$ cat src/rtl/pwm_capture.sv
// pwm_capture: measures period and high time of an asynchronous PWM input
// in clk cycles. Reports each completed period with a one-cycle meas_valid
// pulse and flags a missing/static input once the counter saturates.
module pwm_capture #(
  parameter int CNT_W       = 16,
  parameter int SYNC_STAGES = 2
) (
  input  logic             clk,
  input  logic             rst,
  input  logic             en,
  input  logic             pwm_in,
  output logic [CNT_W-1:0] period_cnt,
  output logic [CNT_W-1:0] high_cnt,
  output logic             meas_valid,
  output logic             no_signal,
  output logic             stuck_level
);

  typedef enum logic [1:0] {
    IDLE,
    HIGH,
    LOW
  } state_t;

  localparam logic [CNT_W-1:0] CNT_MAX = '1;
  localparam logic [CNT_W-1:0] CNT_ONE = {{(CNT_W-1){1'b0}}, 1'b1};

  logic [SYNC_STAGES-1:0] sync_q;
  logic                   prev_q;
  logic                   sync_lvl;
  logic                   rise;
  logic                   fall;
  state_t                 state;
  logic [CNT_W-1:0]       cnt;
  logic [CNT_W-1:0]       hi_tmp;

  assign sync_lvl = sync_q[SYNC_STAGES-1];
  assign rise     = sync_lvl & ~prev_q;
  assign fall     = ~sync_lvl & prev_q;

  // Synchronizer chain plus one delay flop for edge detection; both edges
  // share the same path so rise and fall latencies match exactly.
  always_ff @(posedge clk or posedge rst) begin
    if (rst) begin
      sync_q <= '0;
      prev_q <= 1'b0;
    end else begin
      sync_q <= {sync_q[SYNC_STAGES-2:0], pwm_in};
      prev_q <= sync_lvl;
    end
  end

  // Measurement FSM: cnt counts cycles since the last rise; the fall
  // snapshots the high time, the next rise publishes the full period.
  // Saturation is checked before edges so cnt can never wrap.
  always_ff @(posedge clk or posedge rst) begin
    if (rst) begin
      state       <= IDLE;
      cnt         <= '0;
      hi_tmp      <= '0;
      period_cnt  <= '0;
      high_cnt    <= '0;
      meas_valid  <= 1'b0;
      no_signal   <= 1'b0;
      stuck_level <= 1'b0;
    end else if (!en) begin
      state      <= IDLE;
      cnt        <= '0;
      meas_valid <= 1'b0;
    end else begin
      meas_valid <= 1'b0;
      case (state)
        IDLE: begin
          if (rise) begin
            cnt   <= CNT_ONE;
            state <= HIGH;
          end
        end
        HIGH: begin
          if (cnt == CNT_MAX) begin
            state       <= IDLE;
            cnt         <= '0;
            no_signal   <= 1'b1;
            stuck_level <= sync_lvl;
          end else if (rise) begin
            cnt <= CNT_ONE;
          end else if (fall) begin
            hi_tmp <= cnt;
            cnt    <= cnt + CNT_ONE;
            state  <= LOW;
          end else begin
            cnt <= cnt + CNT_ONE;
          end
        end
        LOW: begin
          if (cnt == CNT_MAX) begin
            state       <= IDLE;
            cnt         <= '0;
            no_signal   <= 1'b1;
            stuck_level <= sync_lvl;
          end else if (rise) begin
            period_cnt <= cnt;
            high_cnt   <= hi_tmp;
            meas_valid <= 1'b1;
            no_signal  <= 1'b0;
            cnt        <= CNT_ONE;
            state      <= HIGH;
          end else begin
            cnt <= cnt + CNT_ONE;
          end
        end
        default: begin
          state <= IDLE;
          cnt   <= '0;
        end
      endcase
    end
  end

endmodule

$ cat config.mk
export PLATFORM = ihp-sg13g2
export DESIGN_NAME = pwm_capture
export DESIGN_NICKNAME = d
export VERILOG_FILES = /design/src/rtl/pwm_capture.sv
export SDC_FILE = /design/constraint.sdc
export NUM_CORES = 1
export LEC_CHECK = 0
export BUFFER_PORTS_ARGS = -buffer_cell sg13g2_buf_2
export CAP_MARGIN = 20
export CELL_PAD_IN_SITES_DETAIL_PLACEMENT = 1
export CELL_PAD_IN_SITES_GLOBAL_PLACEMENT = 1
export CORE_MARGIN = 25
export CORE_UTILIZATION = 45
export CTS_BUF_LIST = sg13g2_buf_8
export DETAILED_ROUTE_END_ITERATION = 10
export GPL_TIMING_DRIVEN = 0
export PLACE_DENSITY = 0.8
export SETUP_SLACK_MARGIN = 0.15
export SLEW_MARGIN = 20
export SYNTH_ARGS = -nofsm -noshare
export SYNTH_HDL_FRONTEND = slang
export SYNTH_SLANG_ARGS = --single-unit
$ cat constraint.sdc
create_clock -name clk -period 1.5 [get_ports clk]
set_input_delay 0.075 -clock clk [delete_from_list [all_inputs] [get_ports clk]]
set_output_delay 0.075 -clock clk [all_outputs]
set_load 0.03 [all_outputs]
==> results.toml <==
[sta]
finalCriticalPeriod_ns = 1.40
finalCritPeriodShare_pct = 93.2
relSlewSlack_pct = 89.0
drv_fanout = 1
fin_worst_skew_ns = 0.00863
fin_ws_ns = 0.102
finalMaxSlewViolations = 0
hold_violations = 0
tightest_slew_ns = 0.275
rsz0062_at_grt = "yes"
setup_tns_ns = 0
fmax_ghz = 0.715
setup_viol = 0

[logic_synthesis]
post-synth-top-area-cell = "dfrbpq_1"
syn-num-nets = 248
synthMuxAreaShare_pct = 18.4
synth_xor_area_share_pct = 0.509
synth_top_area_share_pct = 61.9
synth_cells = 244
synth_compound_area_share_pct = 2.89
synthDistinctLibCells = 31
netlist_area_um2 = 5700
synth_simple_gate_area_share_pct = 12.2
seq_area_frac_synth_pct = 61.9
avgSynthCellArea_um2 = 23.4
synth-seq-cells = 72
ys_warn_count = 1
synth.area.top_cells = "dfrbpq_1, mux2_1, mux2_2"
synth_comb_area_leader = "multiplexers"

[die]
die_x_um = 163
tap_cells = 0
die_h_um = 163
die-area_um2 = 26400
initial_core_util_pct = 46.5
coreArea_um2 = 12300
io_pins = 39
num_rows = 29

[cts]
cts.sinks = 72
root_buffer = "buf_8"
cts_tree = "built"
path_clk_slew_ns = 0.03
htree_levels = 4
clk_latency_ns = 0.23
numCtsBuffers = 17
ctsLongestPathBuffers = 2

[drt]
wl_um = 12700
routedWlPerCell_um = 34.2
dr.pass1.iters = 4
vias = 2399
postRouteAntennaNets = 0
dr.first_iter.drc_count = 175
drc = 0
vias_per_cell = 6.43

[setup_path]
path_common_cell = "nor4_2"
path_buf_inv = 4
slowest_delay_ns = 0.21
critPathTopFamily = "simple AND/OR/NAND/NOR gates"
critPathCaptureType = "register"
start_kind = "register"
crit_fanout = 5
path_cells = "nand4_1 > buf_2 > nor4_2 > nor4_2 > buf_8 > buf_16 > buf_1 > mux2_1"
critPathRequiredTime_ns = 1.61
slowest_stage = "dfrbpq_2"
worst-setup-path-type = "register to register"
cp.arrival_ns = 1.51

[pwr]
total_power_uw = 4230
powerDensity_nw_per_um2 = 575
p_leak_uw = 0.325
ir_drop_mv = 11.4

[global_routing]
metal4_usage_pct = 0.207
grt_pass1_vias = 2435
top_usage_layer = "Metal2"
grt_use_metal3_pct = 9.30
use_metal2_pct = 15.2
antenna_found_initial = 0
grt_pass1_wl_um = 17200
grt_use_total_pct = 6.00
grt_max_degree = 17
gr-total-overflow = 0

[hold_path]
worstHoldPathType = "input port to register"

[final_layout]
fin_util_pct = 60.1
drive_gt1_share_pct = 29.8
multi_input_area_um2 = 1970
final_common_cell = "dfrbpq_1"
final_cell_mix = "dfrbpq_1, buf_2, mux2_1, buf_1, buf_8"
seqCellArea_um2 = 3550
nets = 371
layout.cells.non_filler = 373
fillers = 738
num_antenna_cells = 0
syn_to_final_growth_pct = 29.2

[placed_design]
dp_cells = 305
place_congestion = 0.492
io_buffers = 38
dp_slack_ns = -0.292
hpwl_um = 7490

[run_status]
outcome = "complete, but fails checks"
violations = "max-fanout violations"

[run]
maxCapViolations = 0
[synth_stat cells, drive strengths merged]
master  number
dfrbpq      72
a22oi        1
nor3         6
nor2        13
inv          9
mux2        57
and2         9
or3          3
nand2b       2
and4         1
or4          1
nor4         7
xnor2        1
nand3b       3
and3         2
xor2         1
o21ai        7
nand3        9
nand2        6
nor2b        1
nand4        6
a21oi       10
buf         14
or2          3
[cells by family after synthesis]
logic type,after synthesis
DFF,72
and+or+nand+nor,72
buffers and inverters,23
muxes,57
AOI/OAI and AO/OA,18
xor gates and xnor gates,2
[path summary, 6_finish.rpt]
path	from	to	slack, ns	cells after the start
max in group asynchronous	rst	high_cnt[2]	0.62	6
worst max register to register	cnt[9]	high_cnt[7]	0.10	8
worst min register to register	sync_q[0]	sync_q[1]	0.20	0
min in group asynchronous	rst	period_cnt[6]	0.34	4
worst max-delay path	cnt[9]	high_cnt[7]	0.10	8
worst min-delay path	en	cnt[0]	0.06	3
[report_power, final]
group | total (uW) | switching [uW] | internal, uW
clock network | 1400 | 557 | 840
logic | 180 | 111 | 69.1
registers | 2660 | 17.1 | 2640
[registers in the layout (all words and copies together), names as in the netlist]
register / cells
state: 2
sync_q: 2
no_signal: 1
period_cnt: 16
stuck_level: 1
cnt: 16
prev_q: 1
high_cnt: 16
meas_valid: 1
hi_tmp: 16
[layout make-up]
type                       instances  area share, %
clock inverter                     8          0.591
clock buffer                      17           5.44
timing repair buffer             104           14.3
buffer                            14           4.11
inverter                           9          0.689
sequential                        72           48.2
multi-input combinational        149           26.7
[what timing repair did]
action / in CTS / in global routing
pin swaps: 5 / 8
setup endpoints to repair: 62 / 57
setup buffers: 14 / 28
resized for setup: 22 / 35
cloned: 0 / 0
hold endpoints to repair: 1 / 0
hold buffers: 1 / 0
[routing by layer]
layer,vias to the layer above,wire [um]
Metal5,-,0
Metal4,0,475
Metal3,59,5340
Metal2,1162,6930
Metal1,1178,-
[per-stage QoR]
step / hold WS [ns] / area [um2]
after detailed placement: 0.169 / 6220
after floorplan: 0.107 / 5700
final: 0.0601 / 7370
after global placement: 0.166 / 6050
after CTS: 0.0506 / 6860
after global routing: 0.0475 / 7370
[worst register-to-register path, stage by stage, from the launching register on]
cell      delay (ns)
dfrbpq_2        0.21
nand4_1         0.21
buf_2           0.14
nor4_2          0.21
nor4_2          0.10
buf_8           0.11
buf_16          0.08
buf_1           0.08
mux2_1          0.15
(Power assumes the default switching activity.)
